This design was run with a modified .lib file in place of the original IHP SG13G2 PDK's. Gate delays, capacitances and power were changed (see the excerpt below), so these are not the results of the original IHP SG13G2. The PDK's .lef, .gds and wire RC files are unchanged.

$ cat src/rtl/isqrt_pkg.sv
// isqrt_pkg: shared state type and widths for the sequential integer square root
package isqrt_pkg;
  typedef enum logic [1:0] {IDLE, CALC, DONE} state_t;
  localparam int SUM_W = 16;
  localparam int ROOT_W = 8;
  localparam int REM_W = 9;
  localparam int ITER_CNT = 8;
  localparam int ACC_W = REM_W + 1;
  localparam int CNT_W = $clog2(ITER_CNT);
endpackage

$ cat src/rtl/isqrt_seq_if.sv
// isqrt_seq_if: radicand-in / root-out handshake bundle for isqrt_seq
interface isqrt_seq_if;
  import isqrt_pkg::*;
  logic [SUM_W-1:0]  in_sum;
  logic              in_valid;
  logic              in_ready;
  logic [ROOT_W-1:0] out_root;
  logic [REM_W-1:0]  out_rem;
  logic              out_valid;
  logic              out_ready;
  logic              busy;
  modport master (output in_sum, in_valid, out_ready, input in_ready, out_root, out_rem, out_valid, busy);
  modport slave (input in_sum, in_valid, out_ready, output in_ready, out_root, out_rem, out_valid, busy);
endinterface

$ cat src/rtl/isqrt_step.sv
// isqrt_step: one restoring radix-4 digit of the square root, yielding one root bit
module isqrt_step
  import isqrt_pkg::*;
(
  input  logic [ACC_W-1:0]  rem,
  input  logic [ROOT_W-1:0] root,
  input  logic [1:0]        pair,
  output logic [ACC_W-1:0]  new_rem,
  output logic              new_bit
);
  logic [ACC_W+1:0] shifted;
  logic [ACC_W+1:0] trial;
  // partial remainder never exceeds 2*root, so the 10-bit result always fits
  always_comb begin
    shifted = {rem, pair};
    trial = {2'b00, root, 2'b01};
    new_bit = shifted >= trial;
    new_rem = ACC_W'(new_bit ? shifted - trial : shifted);
  end
endmodule

$ cat src/rtl/isqrt_seq.sv
// isqrt_seq: 8-cycle sequential 16-bit integer square root with remainder
// Optional ISQRT_ROUND_EN rounds the root to nearest (saturating at 255).
module isqrt_seq
  import isqrt_pkg::*;
(
  input logic        clk,
  input logic        rst_n,
  input logic        ena,
  isqrt_seq_if.slave bus
);
  state_t            state, state_nxt;
  logic [SUM_W-1:0]  sum;
  logic [ACC_W-1:0]  rem_acc, new_rem;
  logic [ROOT_W-1:0] root_acc, root_nxt, root_fin;
  logic [CNT_W-1:0]  cnt;
  logic              new_bit, accept, last;
  isqrt_step u_step (
    .rem     (rem_acc),
    .root    (root_acc),
    .pair    (sum[SUM_W-1 -: 2]),
    .new_rem (new_rem),
    .new_bit (new_bit)
  );
  assign root_nxt = {root_acc[ROOT_W-2:0], new_bit};
`ifdef ISQRT_ROUND_EN
  assign root_fin = (new_rem > {2'b00, root_nxt} && root_nxt != '1) ? root_nxt + 1'b1 : root_nxt;
`else
  assign root_fin = root_nxt;
`endif
  assign bus.in_ready = state == IDLE && ena;
  assign bus.busy = state != IDLE;
  assign accept = bus.in_valid && bus.in_ready;
  assign last = cnt == CNT_W'(ITER_CNT - 1);
  always_comb begin
    state_nxt = state;
    if (ena)
      state_nxt = state == IDLE ? (bus.in_valid ? CALC : IDLE) :
                  state == CALC ? (last ? DONE : CALC) :
                  (bus.out_valid && bus.out_ready ? IDLE : DONE);
  end
  always_ff @(posedge clk or negedge rst_n)
    if (!rst_n) state <= IDLE;
    else state <= state_nxt;
  always_ff @(posedge clk or negedge rst_n) begin
    if (!rst_n) begin
      sum <= '0;
      rem_acc <= '0;
      root_acc <= '0;
      cnt <= '0;
      bus.out_root <= '0;
      bus.out_rem <= '0;
      bus.out_valid <= 1'b0;
    end else if (ena) begin
      if (accept) begin
        sum <= bus.in_sum;
        rem_acc <= '0;
        root_acc <= '0;
        cnt <= '0;
      end else if (state == CALC) begin
        sum <= {sum[SUM_W-3:0], 2'b00};
        rem_acc <= new_rem;
        root_acc <= root_nxt;
        cnt <= cnt + 1'b1;
        if (last) begin
          bus.out_root <= root_fin;
          bus.out_rem <= new_rem[REM_W-1:0];
          bus.out_valid <= 1'b1;
        end
      end else if (state == DONE && bus.out_ready) begin
        bus.out_valid <= 1'b0;
      end
    end
  end
endmodule

$ cat src/flat_wrapper.sv
// flat-port wrapper written by rule: the top's interface ports become plain ports
module isqrt_seq_flat import isqrt_pkg::*;
  (clk, rst_n, ena, bus_in_sum, bus_in_valid, bus_out_ready, bus_in_ready, bus_out_root, bus_out_rem, bus_out_valid, bus_busy);
  isqrt_seq_if bus_i ();
  input logic clk;
  input logic rst_n;
  input logic ena;
  input wire logic [$bits(bus_i.in_sum)-1:0] bus_in_sum;
  input wire logic [$bits(bus_i.in_valid)-1:0] bus_in_valid;
  input wire logic [$bits(bus_i.out_ready)-1:0] bus_out_ready;
  output wire logic [$bits(bus_i.in_ready)-1:0] bus_in_ready;
  output wire logic [$bits(bus_i.out_root)-1:0] bus_out_root;
  output wire logic [$bits(bus_i.out_rem)-1:0] bus_out_rem;
  output wire logic [$bits(bus_i.out_valid)-1:0] bus_out_valid;
  output wire logic [$bits(bus_i.busy)-1:0] bus_busy;
  assign bus_i.in_sum = bus_in_sum;
  assign bus_i.in_valid = bus_in_valid;
  assign bus_i.out_ready = bus_out_ready;
  assign bus_in_ready = bus_i.in_ready;
  assign bus_out_root = bus_i.out_root;
  assign bus_out_rem = bus_i.out_rem;
  assign bus_out_valid = bus_i.out_valid;
  assign bus_busy = bus_i.busy;
  isqrt_seq u_core (.clk(clk), .rst_n(rst_n), .ena(ena), .bus(bus_i));
endmodule
$ cat config.mk
export PLATFORM = ihp-sg13g2
export DESIGN_NAME = isqrt_seq_flat
export DESIGN_NICKNAME = d
export VERILOG_FILES = /design/src/rtl/isqrt_pkg.sv /design/src/rtl/isqrt_seq_if.sv /design/src/rtl/isqrt_step.sv /design/src/rtl/isqrt_seq.sv /design/src/flat_wrapper.sv
export SDC_FILE = /design/constraint.sdc
export NUM_CORES = 1
export LEC_CHECK = 0
export BUFFER_PORTS_ARGS = -buffer_cell sg13g2_buf_2
export CAP_MARGIN = 20
export CORE_MARGIN = 20
export CORE_UTILIZATION = 57
export DETAILED_ROUTE_END_ITERATION = 10
export GPL_TIMING_DRIVEN = 0
export LIB_FILES = /design/modified/sg13g2_stdcell_typ_1p20V_25C.lib
export PLACE_DENSITY = 0.83
export SLEW_MARGIN = 20
export SYNTH_ARGS = -nofsm -noshare
export SYNTH_HDL_FRONTEND = slang
export SYNTH_SLANG_ARGS = --single-unit
$ cat constraint.sdc
create_clock -name clk -period 2.3 [get_ports clk]
set_input_delay 0.115 -clock clk [delete_from_list [all_inputs] [get_ports clk]]
set_output_delay 0.115 -clock clk [all_outputs]
set_load 0.03 [all_outputs]
$ cat ihp-sg13g2_excerpts/config.mk
# From ihp-sg13g2/config.mk (excerpt)
# The design's config.mk overrides what is set with ?=.
export DONT_USE_CELLS += \
sg13g2_lgcp_1 \
sg13g2_sighold \
sg13g2_slgcp_1 \
sg13g2_dfrbp_2
export CORE_MARGIN ?= 17.5
export PLACE_DENSITY ?= 0.65
export MIN_ROUTING_LAYER    ?= Metal2
export MAX_ROUTING_LAYER    ?= Metal5
$ cat ihp-sg13g2_excerpts/tech.lef
# From ihp-sg13g2/lef/sg13g2_tech.lef (excerpt)
LAYER Metal1
  TYPE ROUTING ;
  DIRECTION HORIZONTAL ;
  PITCH 0.42 ;
  WIDTH 0.16 ;
END Metal1
LAYER Metal2
  TYPE ROUTING ;
  DIRECTION VERTICAL ;
  PITCH 0.48 ;
  WIDTH 0.20 ;
END Metal2
LAYER Metal3
  TYPE ROUTING ;
  DIRECTION HORIZONTAL ;
  PITCH 0.42 ;
  WIDTH 0.20 ;
END Metal3
LAYER Metal4
  TYPE ROUTING ;
  DIRECTION VERTICAL ;
  PITCH 0.48 ;
  WIDTH 0.20 ;
END Metal4
LAYER Metal5
  TYPE ROUTING ;
  DIRECTION HORIZONTAL ;
  PITCH 0.42 ;
  WIDTH 0.20 ;
END Metal5
# From ihp-sg13g2/lef/sg13g2_stdcell.lef (excerpt)
SITE CoreSite
  CLASS CORE ;
  SIZE 0.48 BY 3.78 ;
END CoreSite
$ cat ihp-sg13g2_excerpts/setRC.tcl
# From ihp-sg13g2/setRC.tcl (excerpt)
# kohm/um and pF/um, for estimates until the routed wires are extracted.
set_layer_rc -layer Metal2 -resistance 2.53519E-03 -capacitance 1.69121E-04
set_layer_rc -layer Metal3 -resistance 1.54329E-03 -capacitance 1.82832E-04
set_layer_rc -layer Metal4 -resistance 6.31424E-04 -capacitance 1.66454E-04
set_layer_rc -layer Metal5 -resistance 6.84051E-04 -capacitance 8.57431E-05
set_wire_rc -signal -resistance 2.07259E-03 -capacitance 1.73072E-04
set_wire_rc -clock -resistance 2.48603E-03 -capacitance 1.44812E-04
$ cat ihp-sg13g2_excerpts/modified/cells.lib
/* modified .lib: these are not the original PDK's values */
/* Excerpt of the modified library that the flow read. It holds, for a selection of cell families,
   the type with the most instances after synthesis of run 1. Some cells of the worst setup path
   after synthesis of run 1 are included. Delay tables are given for some arcs of that path, cut to
   the rows and columns near its slews and loads. Where several tables fit an arc's edges, the
   slowest sets its delay; tables that set no delay on this path are left out. Further tables are
   examples, with their first few index points only. Everything else is left out. */
/* /design/modified/sg13g2_stdcell_typ_1p20V_25C.lib (modified) */
library (sg13g2_stdcell_typ_1p20V_25C) {
  delay_model : table_lookup;
  capacitive_load_unit (1,pf);
  leakage_power_unit : "1pW";
  time_unit : "1ns";
  voltage_unit : "1V";
  nom_voltage : 1.2;
  power_lut_template (POWER_7x7ds1) {
    variable_1 : input_transition_time;
    variable_2 : total_output_net_capacitance;
  }
  lu_table_template (TIMING_DELAY_7x7ds1) {
    variable_1 : input_net_transition;
    variable_2 : total_output_net_capacitance;
  }
  power_lut_template (passive_POWER_7x1ds1) {
    variable_1 : input_transition_time;
  }
  cell (sg13g2_a21o_1) {
    area : 12.7008;
    pin (X) {
      direction : "output";
      function : "((A1*A2)+B1)";
      timing () {
        related_pin : "A2";
        timing_sense : positive_unate;
        timing_type : combinational;
        when : "!B1";
        cell_rise (TIMING_DELAY_7x7ds1) {
          index_1 ("0.174, 0.3294, 0.6408");
          index_2 ("0.001, 0.0234, 0.039");
          values ( \
            "0.179135, 0.269989, 0.325398", \
            "0.22525, 0.318586, 0.373987", \
            "0.292415, 0.392232, 0.448037" \
          );
        }
      }
    }
    pin (A1) {
      direction : "input";
      capacitance : 0.00293499;
      rise_capacitance : 0.00292678;
      fall_capacitance : 0.00294321;
    }
    pin (A2) {
      direction : "input";
      capacitance : 0.00303193;
      rise_capacitance : 0.0030795;
      fall_capacitance : 0.00298434;
    }
    pin (B1) {
      direction : "input";
      capacitance : 0.00284216;
      rise_capacitance : 0.00291164;
      fall_capacitance : 0.00277269;
    }
  }
  cell (sg13g2_a21oi_1) {
    area : 9.072;
    cell_leakage_power : 163.702;
    pin (Y) {
      direction : "output";
      function : "!((A1*A2)+B1)";
      internal_power () {
        related_pin : "B1";
        rise_power (POWER_7x7ds1) {
          index_1 ("0.0186, 0.0966, 0.174");
          index_2 ("0.001, 0.0234, 0.039");
          values ( \
            "0.00222683, 0.00267113, 0.00263014", \
            "0.0021678, 0.00242401, 0.0024717", \
            "0.00232072, 0.002348, 0.00240708" \
          );
        }
      }
    }
    pin (A1) {
      direction : "input";
      capacitance : 0.00325503;
      rise_capacitance : 0.00322479;
      fall_capacitance : 0.00328527;
    }
    pin (A2) {
      direction : "input";
      capacitance : 0.00329345;
      rise_capacitance : 0.00334349;
      fall_capacitance : 0.00324341;
    }
    pin (B1) {
      direction : "input";
      capacitance : 0.00310855;
      rise_capacitance : 0.0031847;
      fall_capacitance : 0.00303241;
    }
  }
  cell (sg13g2_and2_1) {
    area : 9.072;
    cell_leakage_power : 320.631;
    pin (X) {
      direction : "output";
      function : "(A*B)";
      timing () {
        related_pin : "A";
        timing_sense : positive_unate;
        timing_type : combinational;
        cell_rise (TIMING_DELAY_7x7ds1) {
          index_1 ("0.0186, 0.0966, 0.174");
          index_2 ("0.001, 0.0234");
          values ( \
            "0.0662975, 0.135082", \
            "0.0984872, 0.168245", \
            "0.119611, 0.190195" \
          );
        }
      }
    }
    pin (A) {
      direction : "input";
      capacitance : 0.00300022;
      rise_capacitance : 0.00300236;
      fall_capacitance : 0.00299807;
    }
    pin (B) {
      direction : "input";
      capacitance : 0.00299262;
      rise_capacitance : 0.00305561;
      fall_capacitance : 0.00292963;
    }
  }
  cell (sg13g2_buf_1) {
    area : 7.2576;
    cell_leakage_power : 282.412;
    pin (X) {
      direction : "output";
      function : "A";
      timing () {
        related_pin : "A";
        timing_sense : positive_unate;
        timing_type : combinational;
        cell_rise (TIMING_DELAY_7x7ds1) {
          index_1 ("0.0186, 0.0966, 0.174");
          index_2 ("0.001, 0.0234");
          values ( \
            "0.0521859, 0.121081", \
            "0.087123, 0.156689", \
            "0.108977, 0.179318" \
          );
        }
      }
    }
    pin (A) {
      direction : "input";
      capacitance : 0.00278397;
      rise_capacitance : 0.00282006;
      fall_capacitance : 0.00274788;
    }
  }
  cell (sg13g2_dfrbpq_1) {
    area : 48.9888;
    cell_leakage_power : 1266.08;
    pin (Q) {
      direction : "output";
      function : "IQ";
      timing () {
        related_pin : "CLK";
        timing_sense : non_unate;
        timing_type : rising_edge;
        cell_rise (TIMING_DELAY_7x7ds1) {
          index_1 ("0.0186, 0.0966");
          index_2 ("0.0234, 0.039");
          values ( \
            "0.263652, 0.315198", \
            "0.309045, 0.360729" \
          );
        }
      }
    }
    pin (CLK) {
      direction : "input";
      capacitance : 0.00354519;
      rise_capacitance : 0.00380077;
      fall_capacitance : 0.00324701;
      internal_power () {
        rise_power (passive_POWER_7x1ds1) {
          index_1 ("0.0186, 0.0966");
          values ( \
            "0.00806416, 0.00778216" \
          );
        }
      }
    }
    pin (D) {
      direction : "input";
      capacitance : 0.00181711;
      rise_capacitance : 0.0018042;
      fall_capacitance : 0.00183004;
    }
    pin (RESET_B) {
      direction : "input";
      capacitance : 0.00651092;
      rise_capacitance : 0.00652364;
      fall_capacitance : 0.00650033;
    }
    ff (IQ,IQN) {
      clear : "RESET_B'";
      clocked_on : "CLK";
      next_state : "D";
    }
  }
  cell (sg13g2_inv_1) {
    area : 5.4432;
    cell_leakage_power : 166.958;
    pin (Y) {
      direction : "output";
      function : "!(A)";
      timing () {
        related_pin : "A";
        timing_sense : negative_unate;
        timing_type : combinational;
        cell_rise (TIMING_DELAY_7x7ds1) {
          index_1 ("0.0186, 0.0966, 0.174");
          index_2 ("0.001, 0.0234");
          values ( \
            "0.0240607, 0.0993294", \
            "0.0466051, 0.149033", \
            "0.0578674, 0.188405" \
          );
        }
      }
    }
    pin (A) {
      direction : "input";
      capacitance : 0.0040431;
      rise_capacitance : 0.00411607;
      fall_capacitance : 0.00397015;
    }
  }
  cell (sg13g2_mux2_1) {
    area : 18.144;
    cell_leakage_power : 448.337;
    pin (X) {
      direction : "output";
      function : "(!S*A0)+(S*A1)";
      timing () {
        related_pin : "A0";
        timing_sense : positive_unate;
        timing_type : combinational;
        cell_rise (TIMING_DELAY_7x7ds1) {
          index_1 ("0.0186, 0.0966");
          index_2 ("0.001, 0.0234");
          values ( \
            "0.0715415, 0.135491", \
            "0.103701, 0.167952" \
          );
        }
      }
    }
    pin (A0) {
      direction : "input";
      capacitance : 0.00347569;
      rise_capacitance : 0.00352876;
      fall_capacitance : 0.0034226;
    }
    pin (A1) {
      direction : "input";
      capacitance : 0.00360576;
      rise_capacitance : 0.00365862;
      fall_capacitance : 0.0035529;
    }
    pin (S) {
      direction : "input";
      capacitance : 0.00631289;
      rise_capacitance : 0.00637074;
      fall_capacitance : 0.00625504;
    }
  }
  cell (sg13g2_nand2_1) {
    area : 7.2576;
    cell_leakage_power : 232.362;
    pin (Y) {
      direction : "output";
      function : "!(A*B)";
      timing () {
        related_pin : "A";
        timing_sense : negative_unate;
        timing_type : combinational;
        cell_rise (TIMING_DELAY_7x7ds1) {
          index_1 ("0.0186, 0.0966");
          index_2 ("0.001, 0.0234, 0.039");
          values ( \
            "0.0245354, 0.0938091, 0.140504", \
            "0.047202, 0.139874, 0.188234" \
          );
        }
      }
      internal_power () {
        related_pin : "B";
        rise_power (POWER_7x7ds1) {
          index_1 ("0.0186, 0.0966");
          index_2 ("0.001, 0.0234, 0.039");
          values ( \
            "0.00130434, 0.001403, 0.00138649", \
            "0.00120234, 0.00131197, 0.00131545" \
          );
        }
      }
    }
    pin (A) {
      direction : "input";
      capacitance : 0.00398258;
      rise_capacitance : 0.00404014;
      fall_capacitance : 0.00392502;
    }
    pin (B) {
      direction : "input";
      capacitance : 0.00410981;
      rise_capacitance : 0.00427252;
      fall_capacitance : 0.00394708;
    }
  }
  cell (sg13g2_nor2_1) {
    area : 7.2576;
    cell_leakage_power : 134.336;
    pin (Y) {
      direction : "output";
      function : "!(A+B)";
      timing () {
        related_pin : "A";
        timing_sense : negative_unate;
        timing_type : combinational;
        cell_rise (TIMING_DELAY_7x7ds1) {
          index_1 ("0.0186, 0.0966, 0.174");
          index_2 ("0.001, 0.0234, 0.039");
          values ( \
            "0.0440453, 0.181563, 0.275831", \
            "0.0688911, 0.214242, 0.308827", \
            "0.0823914, 0.242756, 0.338547" \
          );
        }
      }
    }
    pin (A) {
      direction : "input";
      capacitance : 0.0035576;
      rise_capacitance : 0.00352425;
      fall_capacitance : 0.00359094;
    }
    pin (B) {
      direction : "input";
      capacitance : 0.0034153;
      rise_capacitance : 0.00350154;
      fall_capacitance : 0.00332905;
    }
  }
  cell (sg13g2_o21ai_1) {
    area : 9.072;
    cell_leakage_power : 172.23;
    pin (Y) {
      direction : "output";
      function : "!((A1+A2)*B1)";
      timing () {
        related_pin : "A2";
        timing_sense : negative_unate;
        timing_type : combinational;
        cell_fall (TIMING_DELAY_7x7ds1) {
          index_1 ("0.0966, 0.174, 0.3294");
          index_2 ("0.001, 0.0234");
          values ( \
            "0.0788327, 0.212614", \
            "0.0948418, 0.249042", \
            "0.11378, 0.307703" \
          );
        }
      }
    }
    pin (A1) {
      direction : "input";
      capacitance : 0.00367499;
      rise_capacitance : 0.00377596;
      fall_capacitance : 0.00357402;
    }
    pin (A2) {
      direction : "input";
      capacitance : 0.00364125;
      rise_capacitance : 0.00384502;
      fall_capacitance : 0.00343749;
    }
    pin (B1) {
      direction : "input";
      capacitance : 0.0034985;
      rise_capacitance : 0.00359659;
      fall_capacitance : 0.00340041;
    }
  }
  cell (sg13g2_or2_1) {
    area : 9.072;
    cell_leakage_power : 328.6;
    pin (X) {
      direction : "output";
      function : "(A+B)";
      timing () {
        related_pin : "A";
        timing_sense : positive_unate;
        timing_type : combinational;
        cell_rise (TIMING_DELAY_7x7ds1) {
          index_1 ("0.0186, 0.0966");
          index_2 ("0.001, 0.0234");
          values ( \
            "0.057494, 0.124788", \
            "0.095401, 0.163229" \
          );
        }
      }
    }
    pin (A) {
      direction : "input";
      capacitance : 0.00291312;
      rise_capacitance : 0.00290197;
      fall_capacitance : 0.00292426;
    }
    pin (B) {
      direction : "input";
      capacitance : 0.0027106;
      rise_capacitance : 0.00277177;
      fall_capacitance : 0.00264942;
    }
  }
  cell (sg13g2_xnor2_1) {
    area : 14.5152;
    cell_leakage_power : 508.342;
    pin (Y) {
      direction : "output";
      function : "!(A^B)";
      timing () {
        related_pin : "B";
        timing_sense : positive_unate;
        timing_type : combinational;
        when : "A";
        cell_fall (TIMING_DELAY_7x7ds1) {
          index_1 ("0.174, 0.3294");
          index_2 ("0.001, 0.0234, 0.039");
          values ( \
            "0.157182, 0.276656, 0.357069", \
            "0.194739, 0.317538, 0.397745" \
          );
        }
      }
    }
    pin (A) {
      direction : "input";
      capacitance : 0.00770185;
      rise_capacitance : 0.00774732;
      fall_capacitance : 0.00765638;
    }
    pin (B) {
      direction : "input";
      capacitance : 0.00697098;
      rise_capacitance : 0.00700017;
      fall_capacitance : 0.0069418;
    }
  }
}
Results with the modified .lib:
## Cells and area after synthesis of run 1, for the excerpt's cell types

Instances and area:

| library cell | count | area of all instances (sq um) |
|---|---|---|
| dfrbpq_1 | 57 | 2792.4 |
| nand2_1 | 45 | 326.6 |
| a21oi_1 | 36 | 326.6 |
| o21ai_1 | 29 | 263.1 |
| nor2_1 | 18 | 130.6 |
| buf_1 | 16 | 116.1 |
| and2_1 | 14 | 127.0 |
| mux2_1 | 12 | 217.7 |
| xnor2_1 | 12 | 174.2 |
| inv_1 | 8 | 43.5 |
| a21o_1 | 7 | 88.9 |
| or2_1 | 2 | 18.1 |
| other types (11) | 55 | 576.7 |
| total | 311 | 5201.6 |

## Slew, load and delay along the worst setup path after synthesis of run 1

OpenSTA, ideal clock, no wires.

| start of the path | value |
|---|---|
| kind | register to register |
| launch clock arrival | 0.0000 ns |

Arcs:

| library cell | pins | edge in and out | slew at the input (ns) | fanout | output load (pF) | cell delay (ns) |
|---|---|---|---|---|---|---|
| dfrbpq_1 | CLK to Q | rise to rise | 0.0000 | 6 | 0.0250 | 0.2581 |
| o21ai_1 | A2 to Y | rise to fall | 0.1303 | 2 | 0.0062 | 0.1191 |
| a21o_1 | A2 to X | fall to fall | 0.0825 | 3 | 0.0134 | 0.2042 |
| a221oi_1 | B2 to Y | fall to rise | 0.0728 | 6 | 0.0211 | 0.3872 |
| a21oi_1 | A2 to Y | rise to fall | 0.4130 | 3 | 0.0164 | 0.2963 |
| xnor2_1 | B to Y | fall to fall | 0.2045 | 1 | 0.0032 | 0.1762 |
| a221oi_1 | B1 to Y | fall to rise | 0.0673 | 2 | 0.0067 | 0.2067 |
| a21o_1 | A2 to X | rise to rise | 0.1957 | 1 | 0.0018 | 0.1888 |

| end of the path | value |
|---|---|
| arrival | 1.8365 ns |
| data required time | 2.1564 ns |
| setup slack | 0.3199 ns |

Results with the modified .lib:
==> summary.md, run 1 <==
| Metric | Value |
|---|---|
| Status | finished, violations left |
| Failing checks | max-fanout violations |
| Comb pwr share | 39.5% |
| Setup Viol. Count Final | 0 |
| FF+latch count, synth | 57 |
| Antenna cells | 0 |
| Multi-input gate area | 2250 sq um |
| Gate Count Post-Synth | 311 |
| DRT Metal2 WL | 5770 um |
| Register-to-Register Path Depth | 9 |
| Req. time, crit path | 2.51 ns |
| Rows | 24 |
| Hpwl dp | 7580 um |
| Critical-path maximum fanout | 7 |
| Final WL | 10500 um |
| Core Util, Final | 74.5% |
| Setup TNS Final | 0 ns |
| DIE AREA | 18400 sq um |
| Wirelength per Cell | 25.2 um |
| Cell area after synthesis | 5200 sq um |
| Clk sinks | 57 |
| Reg area | 2790 sq um |
| Fmax | 0.483 GHz |
| Final-layout fill cell count | 380 |
| H-tree levels | 4 |
| Layout cell share with drive strength beyond 1 | 14.2% |
| P&R area growth vs syn | 23.4% |
| Pins over their fanout limit | 1 |
| Synthesis Warnings | 1 |
| Tap cells | 0 |
| CTS max path bufs | 2 |
| Net Sw Frac | 39.5% |
| Max_cap viols | 0 |
| Ports | 41 |
| Gates resized, CTS repair | 0 |
| CTS root buf | buf_4 |
| Minimum clock period | 2.07 ns |
| First-pass iteration count of the detailed router | 4 |
| Die Span X | 136 um |
| Total Routing Usage GR | 8.09% |
| Vias in the first global route | 2476 |
| Clock power frac | 19.3% |
| First-pass GRT wire length | 16200 um |
| Final ANT Viol Nets | 0 |
| Worst setup SP type | register |
| Highest-count cells in the layout ignoring fill and taps | 57 x dfrbpq_1, 45 x nand2_1, 41 x buf_1, 40 x buf_2, 36 x a21oi_1 |
| Crit path DAT | 2.28 ns |
| IO Port Bufs | 40 |
| Tcrit/Tclk final | 90.0% |
| VDD IR-drop max | 4.35 mV |
| Syn_nets | 332 |
| P_sw | 1.58 mW |
| Reg power frac | 41.2% |
| Metal4 wire length | 326 um |
| Worst Skew | 0.00608 ns |
| WS Path Type | register to register |
| CTS clk-pin slew, worst paths | 0.04 ns |
| TritonCTS clock tree | built |
| Crit. End Element | register |
| # DRC | 0 |
| Worst skew pair latency | 0.38 ns |
| Starting DRT DRC Count | 214 |
| Final count of hold timing violations | 0 |
| Gr ovfl total | 0 |
| Slew HR | 88.4% |
| Seq/Total Area, Yosys | 53.7% |
| Static leakage | 347 nW |
| Initial Util | 60.3% |
| Most common cell after layout, fill and taps aside | dfrbpq_1 |
| Largest net degree at the start of global routing | 17 |
| Core area | 8620 sq um |
| Crit. Startpoint | u_core.sum[15]$_DFFE_PN0P_ |
| Unrepaired setup endpoints after global routing | no |
| Worst-margin pin slew | 0.292 ns |
| Power Internal | 2.42 mW |
| Die H | 136 um |
| Hold WC Path Type | input pin to register |
| Global placement routability congestion | 0.511 |
| Netlist cell types | 23 |
| Slew Limit Fails | 0 |
| Hold_sp | bus_in_sum[5] |
| Vias post-DR | 2552 |
| Nets | 431 |
| Mean Syn Cell Area | 16.7 sq um |
| PwrDens | 624 nW/um^2 |
| Via/cell ratio | 6.15 |
| Crit Reg-Reg Startpoint | u_core.sum[15]$_DFFE_PN0P_ |
| WL Metal3 | 4340 um |
| CTS buffer count | 17 |
| Initial antenna violation count | 0 |
| Hold Path Depth | 3 |
metal layers:
metal   global-route usage (%)  share of wire, %  up-vias
Metal2                    21.8                55     1160
Metal1                       -                 -     1324
Metal4                       0               3.1        3
Metal5                       0              0.40        -
Metal3                    11.8                41       65
layout make-up:
class                      count  area share (%)
buffer                        16            1.81
clock buffer                  17            6.11
clock inverter                 7           0.594
inverter                       8           0.678
multi-input combinational    230            35.0
sequential                    57            43.5
timing repair buffer          80            12.3
power groups by stage:
stage	sequential [mW]	clock, mW	combinational (mW)
final	1.65	0.773	1.58
after global routing	1.68	0.832	1.73
after CTS	1.64	0.793	1.57
after detailed placement	1.65	0	1.52
after global placement	1.64	0	1.44
after floorplan	1.70	0	1.03
kinds of logic after synthesis:
| family | Yosys count | synth area share (%) |
|---|---|---|
| compound gates | 84 | 15.9 |
| xor+xnor | 14 | 3.91 |
| buf+inv | 24 | 3.07 |
| flops | 57 | 53.7 |
| mux | 12 | 4.19 |
| simple gates | 120 | 19.3 |
sequential cells by signal, summed over array words and instances, names as in the netlist:
register and count:
u_core.sum 16, u_core.rem_acc 10, u_core.bus.out_rem 9, u_core.bus.out_root 8, u_core.root_acc 8, u_core.cnt 3, u_core.state 2, u_core.bus.out_valid 1
cells in the mapped netlist, drive strengths merged:
cell type	count	area (sq um)
and3	4	50.8
nand3	13	118
nand4	2	21.8
nand3b	1	12.7
nand2	45	327
nor2	18	131
or2	2	18.1
xor2	2	29.0
inv	8	43.5
nor2b	7	63.5
xnor2	12	174
o21ai	29	263
a22oi	7	75.9
dfrbpq	57	2790
a21o	7	88.9
a21oi	36	327
buf	16	116
mux2	12	218
or3	1	14.5
nand2b	7	63.5
nor3	6	54.4
and2	14	127
a221oi	5	72.6
worst paths after layout:
path | to | slack (ns)
setup / recovery | u_core.bus.out_rem[5]$_DFFE_PN0P_ | 0.23
hold / removal | u_core.sum[5]$_DFFE_PN0P_ | 0.02
setup reg to reg | u_core.bus.out_rem[5]$_DFFE_PN0P_ | 0.23
hold reg to reg | u_core.sum[6]$_DFFE_PN0P_ | 0.35
max in group asynchronous | u_core.bus.out_root[3]$_DFFE_PN0P_ | 1.37
min in group asynchronous | u_core.rem_acc[3]$_DFFE_PN0P_ | 0.24
critical path, cell delays in order (launching register included):
cell and delay, ns:
dfrbpq_1 0.31, o21ai_1 0.16, a21o_1 0.24, a221oi_1 0.27, buf_1 0.20, nand3_1 0.12
buf_4 0.13, a21oi_1 0.12, xnor2_1 0.22, a21oi_1 0.13
per-stage QoR:
stage          std cells  setup WS, ns  hold slack (ns)  total power, mW  instance area, sq um
6_report             415         0.229           0.0196             4.01                  6420
5_1_grt              415         0.100          0.00639             4.24                  6420
4_1_cts              415         0.245          0.00402             4.01                  6420
3_5_place_dp         375       -0.0475            0.313             3.17                  5740
3_3_place_gp         351      -0.00600            0.307             3.08                  5560
2_1_floorplan        311         0.320            0.230             2.73                  5200
timing repair:
action / in CTS / in global routing
endpoints found under the setup margin: 13 / 0
hold buffers: 14 / 0
setup buffers: 2 / 0
endpoints found under the hold margin: 14 / 0
No activity file was read; power rests on OpenSTA's default activity.
==> inputs of run 2 (changes only) <==
==> constraint.sdc (replaced) <==
create_clock -name clk -period 2.3 [get_ports clk]
set_input_delay 0.345 -clock clk [delete_from_list [all_inputs] [get_ports clk]]
set_output_delay 0.345 -clock clk [all_outputs]
set_load 0.03 [all_outputs]
Results with the modified .lib:
==> summary.md, run 2 (same netlist as run 1, synthesis figures left out) <==
| Metric | Value |
|---|---|
| Via/cell ratio | 6.23 |
| Static leakage | 355 nW |
| CTS root buf | buf_4 |
| Wirelength per Cell | 24.8 um |
| Power Internal | 2.41 mW |
| Hold WC Path Type | input pin to register |
| Setup TNS Final | 0 ns |
| Highest-count cells in the layout ignoring fill and taps | 57 x dfrbpq_1, 45 x nand2_1, 41 x buf_1, 40 x buf_2, 36 x a21oi_1 |
| Initial Util | 60.3% |
| Comb pwr share | 39.2% |
| Final ANT Viol Nets | 0 |
| DIE AREA | 18400 sq um |
| Slew HR | 88.5% |
| Largest register by flop count | u_core.sum |
| CTS clk-pin slew, worst paths | 0.04 ns |
| Gr ovfl total | 0 |
| Hold_sp | bus_in_sum[8] |
| Vias post-DR | 2500 |
| Tap cells | 0 |
| Unrepaired setup endpoints after global routing | no |
| Net Sw Frac | 39.4% |
| # DRC | 0 |
| Core area | 8620 sq um |
| Crit path DAT | 2.28 ns |
| H-tree levels | 4 |
| Setup Viol. Count Final | 0 |
| R2R Setup Slk | 0.23 ns |
| Worst setup SP type | register |
| Hpwl dp | 7580 um |
| WL Metal3 | 4300 um |
| Final WL | 9960 um |
| Critical-path maximum fanout | 7 |
| Ports | 41 |
| CTS buffer count | 17 |
| Post-CTS setup buffers | 2 |
| First-pass iteration count of the detailed router | 4 |
| Antenna cells | 0 |
| Nets | 417 |
| P_sw | 1.57 mW |
| Starting DRT DRC Count | 236 |
| Worst skew pair latency | 0.38 ns |
| WS Path Type | register to register |
| CTS max path bufs | 2 |
| Status | finished, violations left |
| Largest net degree at the start of global routing | 17 |
| Metal4 wire length | 386 um |
| IO Port Bufs | 40 |
| Minimum clock period | 2.07 ns |
| Failing checks | max-fanout violations |
| Tcrit/Tclk final | 90.0% |
| Final count of hold timing violations | 0 |
| Max reg flops | 16 |
| PwrDens | 644 nW/um^2 |
| Clk sinks | 57 |
| Gates resized, CTS repair | 0 |
| Cell total after placement | 375 |
| Die Span X | 136 um |
| VDD IR-drop max | 6.61 mV |
| Largest regs | u_core.sum: 16 flops, u_core.rem_acc: 10 flops, u_core.bus.out_rem: 9 flops |
| Total Routing Usage GR | 7.77% |
| Global placement routability congestion | 0.511 |
| Hold-fix buffers at CTS | 0 |
| Worst Skew | 0.00602 ns |
| Initial antenna violation count | 0 |
| Crit Reg-Reg Startpoint | u_core.sum[15]$_DFFE_PN0P_ |
| Max_cap viols | 0 |
| Clock power frac | 19.4% |
| TritonCTS clock tree | built |
| Layout cell share with drive strength beyond 1 | 14.7% |
| Reg power frac | 41.4% |
| Slew Limit Fails | 0 |
| DRT Metal2 WL | 5240 um |
| First-pass GRT wire length | 15600 um |
| Fmax | 0.483 GHz |
| Most common cell after layout, fill and taps aside | dfrbpq_1 |
| Req. time, crit path | 2.51 ns |
| Rows | 24 |
| Crit. Startpoint | u_core.sum[15]$_DFFE_PN0P_ |
| Die H | 136 um |
| Pins over their fanout limit | 1 |
| Layout Cells excl Fill | 401 |
| P&R area growth vs syn | 19.0% |
| Crit. End Element | register |
| Vias in the first global route | 2415 |
| Worst-margin pin slew | 0.289 ns |
run 2: cell types whose count changed in the layout (fill, tap and decap cells not counted):
| cell | delta |
|---|---|
| dlygate4sd3_1 | -14 |
run 2: routing by layer:
layer	GRT usage, %	share of wire, %	up-vias
Metal1	-	-	1294
Metal2	20.4	53	1140
Metal4	0	3.9	3
Metal5	0	0.42	-
Metal3	11.8	43	63
run 2: final timing paths:
| path | cells after the start | end |
|---|---|---|
| setup / recovery | 9 | u_core.bus.out_rem[5]$_DFFE_PN0P_ |
| hold / removal | 3 | u_core.sum[8]$_DFFE_PN0P_ |
| setup reg to reg | 9 | u_core.bus.out_rem[5]$_DFFE_PN0P_ |
| hold reg to reg | 2 | u_core.sum[6]$_DFFE_PN0P_ |
| max in group asynchronous | 5 | u_core.bus.out_root[3]$_DFFE_PN0P_ |
| min in group asynchronous | 3 | u_core.rem_acc[3]$_DFFE_PN0P_ |
run 2: through the flow:
stage / total power [mW] / util [%] / hold slack, ns / worst slack (ns) / area, sq um
after global routing: 4.22 / 71.8 / 0.125 / 0.100 / 6190
after CTS: 4.00 / 71.8 / 0.131 / 0.245 / 6190
final: 3.98 / 71.8 / 0.161 / 0.231 / 6190
after floorplan: 2.73 / - / 0.326 / 0.320 / 5200
after global placement: 3.08 / 64.5 / 0.341 / -0.00600 / 5560
after detailed placement: 3.17 / 66.6 / 0.345 / -0.0475 / 5740
run 2: final cells by class:
cell class	instances	area, sq um
sequential	57	2790
fill	401	2430
multi-input combinational	230	2250
timing repair buffer	66	559
clock buffer	17	392
buffer	16	116
inverter	8	43.5
clock inverter	7	38.1
run 2: power groups by stage:
stage               Clock (mW)  Combinational, mW  Sequential [mW]
floorplan                    0               1.03             1.70
global placement             0               1.44             1.64
detailed placement           0               1.52             1.65
CTS                      0.793               1.56             1.64
global route             0.833               1.71             1.68
finish                   0.773               1.56             1.65
run 2: worst max-delay path: stages (launching register included):
cell and delay (ns):
dfrbpq_1 0.30, o21ai_1 0.16, a21o_1 0.24, a221oi_1 0.27, buf_1 0.20, nand3_1 0.12
buf_4 0.13, a21oi_1 0.12, xnor2_1 0.22, a21oi_1 0.13
==> inputs of run 3 (changes only) <==
--- a/config.mk
+++ b/config.mk
@@ -5,6 +5,7 @@
 export SDC_FILE = /design/constraint.sdc
 export NUM_CORES = 1
 export LEC_CHECK = 0
+export ABC_AREA = 1
 export BUFFER_PORTS_ARGS = -buffer_cell sg13g2_buf_2
 export CAP_MARGIN = 20
 export CORE_MARGIN = 20
@@ -12,7 +13,7 @@
 export DETAILED_ROUTE_END_ITERATION = 10
 export GPL_TIMING_DRIVEN = 0
 export LIB_FILES = /design/modified/sg13g2_stdcell_typ_1p20V_25C.lib
-export PLACE_DENSITY = 0.83
+export PLACE_DENSITY = 0.84
 export SLEW_MARGIN = 20
 export SYNTH_ARGS = -nofsm -noshare
 export SYNTH_HDL_FRONTEND = slang
Results with the modified .lib:
==> summary.md, run 3 <==
| Metric | Value |
|---|---|
| First-pass GRT wire length | 15100 um |
| CTS clk-pin slew, worst paths | 0.04 ns |
| Hold-fix buffers at CTS | 0 |
| Synth area leader | dfrbpq_1 |
| Ports | 41 |
| Post-synth top area share | 56.0% |
| Seq/Total Area, Yosys | 56.0% |
| Die Span X | 134 um |
| Crit. End Element | register |
| R2R Setup Slk | 0.12 ns |
| PwrDens | 678 nW/um^2 |
| Crit Reg-Reg Startpoint | u_core.rem_acc[0]$_DFFE_PN0P_ |
| CTS root buf | buf_4 |
| Highest-count cells in the layout ignoring fill and taps | 59 x nand2_1, 54 x dfrbpq_1, 48 x inv_1, 42 x nor2_1, 41 x buf_2 |
| Gate Count Post-Synth | 316 |
| Final ANT Viol Nets | 0 |
| Hold EP | u_core.sum[0]$_DFFE_PN0P_ |
| Crit path DAT | 2.42 ns |
| Pins over their fanout limit | 1 |
| VDD IR-drop max | 6.95 mV |
| Initial antenna violation count | 0 |
| Worst-margin pin slew | 0.459 ns |
| Largest regs | u_core.sum: 16 flops, u_core.rem_acc: 10 flops, u_core.bus.out_rem: 9 flops |
| P&R area growth vs syn | 19.5% |
| Rows | 24 |
| Netlist cell types | 26 |
| Max reg flops | 16 |
| # DRC | 0 |
| Initial Util | 59.0% |
| Mean Syn Cell Area | 15.8 sq um |
| H-tree levels | 4 |
| Synthesis Warnings | 1 |
| Post-CTS setup buffers | 0 |
| Synth Flop Type | dfrbpq_1 |
| Total Routing Usage GR | 7.86% |
| Die H | 134 um |
| Area after DPL | 5510 sq um |
| Final count of hold timing violations | 0 |
| Largest register by flop count | u_core.sum |
| Worst skew pair latency | 0.38 ns |
| Slew HR | 81.7% |
| Multi-input gate area | 1850 sq um |
| CP delay by family, top | simple AND/OR/NAND/NOR gates |
| Layout Cells excl Fill | 402 |
| CTS max path bufs | 2 |
| CP Buf/Inv Count | 3 |
| Largest net degree at the start of global routing | 17 |
| Static leakage | 355 nW |
| First-pass iteration count of the detailed router | 4 |
| Clk sinks | 57 |
| Hold WC Path Type | input pin to register |
| DIE AREA | 17800 sq um |
| Crit Reg-Reg Endpoint | u_core.bus.out_rem[6]$_DFFE_PN0P_ |
| Worst setup SP type | register |
| Hpwl dp | 7300 um |
| Failing checks | max-fanout violations |
| Syn_nets | 337 |
| Vias in the first global route | 2394 |
| CP max stage delay | 0.24 ns |
| Via/cell ratio | 5.85 |
| Req. time, crit path | 2.54 ns |
| Hold_sp | bus_in_sum[0] |
| Final worst setup slack | 0.121 ns |
| Minimum clock period | 2.18 ns |
| Starting DRT DRC Count | 143 |
| Gr ovfl total | 0 |
| Global placement routability congestion | 0.514 |
| Antenna cells | 0 |
| Most common cell after layout, fill and taps aside | nand2_1 |
| Finished Cell Area | 5950 sq um |
| Wirelength per Cell | 23.6 um |
| Max_cap viols | 0 |
| Tap cells | 0 |
| Final-layout fill cell count | 404 |
| Pre-CTS worst setup slack | 0.0455 ns |
| Tcrit/Tclk final | 94.7% |
| Cell area after synthesis | 4980 sq um |
| TritonCTS clock tree | built |
| Worst path most repeated cell | nor2b_2 |
| Worst Skew | 0.00461 ns |
| Reg area | 2800 sq um |
| Cell total after placement | 378 |
| WS Path Type | register to register |
| Setup TNS Final | 0 ns |
| Synth top cells by count | 59 x nand2_1, 57 x dfrbpq_1, 42 x nor2_1 |
| Synth area leaders | dfrbpq_1 56%, nand2_1 8.6%, o21ai_1 6.2%, nor2_1 6.1%, inv_1 4.5% |
| Setup Viol. Count Final | 0 |
| Cell with the most instances after synthesis | nand2_1 |
| Worst path cell trace | inv_2 > nand2_1 > a21oi_2 > nor2b_2 > nor2b_2 > nor2b_1 > nor2b_2 > nor2b_2 > nor2b_2 > nor2b_2 > nor2b_2 > nor2b_2 > nor2b_2 > nor3_2 > nor2b_2 > buf_4 > buf_2 > o21ai_1 > nor2_1 > nor2_1 |
| Layout cell share with drive strength beyond 1 | 19.4% |
| Fmax | 0.459 GHz |
| Status | finished, violations left |
| Final WL | 9490 um |
| Slew Limit Fails | 0 |
| Critical-path maximum fanout | 8 |
| Hold Path Depth | 3 |
| CTS buffer count | 17 |
| IO Port Bufs | 40 |
| FF+latch count, synth | 57 |
| Gates resized, CTS repair | 0 |
| Worst-path cell with the longest stage delay | dfrbpq_1 |
| Register-to-Register Path Depth | 20 |
| Vias post-DR | 2352 |
| Nets | 418 |
| Core area | 8450 sq um |
run 3: changes by cell type in the layout (fill, tap and decap cells not counted), sizes merged, moves of 9 or more:
cell and change:
nand2 +14, a21oi -24, and2 -14, inv +34
nor2b +9, nand3 -9, nor2 +25, mux2 -10
run 3: kinds of logic after synthesis:
family                    synth area share, %
muxes                                   0.728
AOI/OAI and AO/OA                        11.9
and+or+nand+nor                          21.0
DFF                                      56.0
buffers and inverters                    6.84
xor gates and xnor gates                 3.50
run 3: final cells by class:
type,count,share of cell area [%]
Buffer,12,1.86
Inverter,42,3.87
Clock inverter,7,0.640
Timing Repair Buffer,62,8.93
Multi-Input combinational cell,205,31.1
Clock buffer,17,6.58
Sequential cell,57,47.0
run 3: where the power goes:
part	total [mW]	switching, mW	internal, mW
clock	0.767	0.338	0.429
sequential	1.62	0.196	1.42
combinational	1.65	1.07	0.587
run 3: worst max path at each step:
stage,slack [ns],start,to,cells past startpoint
global route,-0.01,u_core.rem_acc[0]$_DFFE_PN0P_,u_core.bus.out_rem[6]$_DFFE_PN0P_,20
global placement,0.33,u_core.sum[14]$_DFFE_PN0P_,u_core.bus.out_rem[6]$_DFFE_PN0P_,19
CTS,0.01,u_core.sum[14]$_DFFE_PN0P_,u_core.rem_acc[5]$_DFFE_PN0P_,21
finish,0.12,u_core.rem_acc[0]$_DFFE_PN0P_,u_core.bus.out_rem[6]$_DFFE_PN0P_,20
floorplan,0.47,u_core.state[0]$_DFFE_PN0P_,u_core.cnt[2]$_DFFE_PN0P_,9
detailed placement,0.05,u_core.sum[14]$_DFFE_PN0P_,u_core.rem_acc[5]$_DFFE_PN0P_,21
run 3: metrics by stage:
stage	utilization [%]	hold slack (ns)	power, mW
global route	70.5	0.176	4.28
CTS	70.3	0.171	4.03
global placement	63.3	0.348	3.14
detailed placement	65.2	0.358	3.24
floorplan	-	0.335	2.79
finish	70.5	0.180	4.04
run 3: worst register-to-register path, delay by kind of cell (launching register included):
kind            cells  stage delay [ns]
simple gates       15             1.13
compound gates      2             0.35
buf+inv             3             0.33
flops               1             0.24
run 3: routing by layer:
| layer | wire (um) | vias to the layer above | part of all wire, % | track usage (%) |
|---|---|---|---|---|
| Metal1 | - | 1224 | - | - |
| Metal2 | 4920 | 1058 | 52 | 20.0 |
| Metal3 | 4080 | 70 | 43 | 12.0 |
| Metal4 | 494 | 0 | 5.2 | 0.566 |
| Metal5 | 0 | - | 0 | 0 |
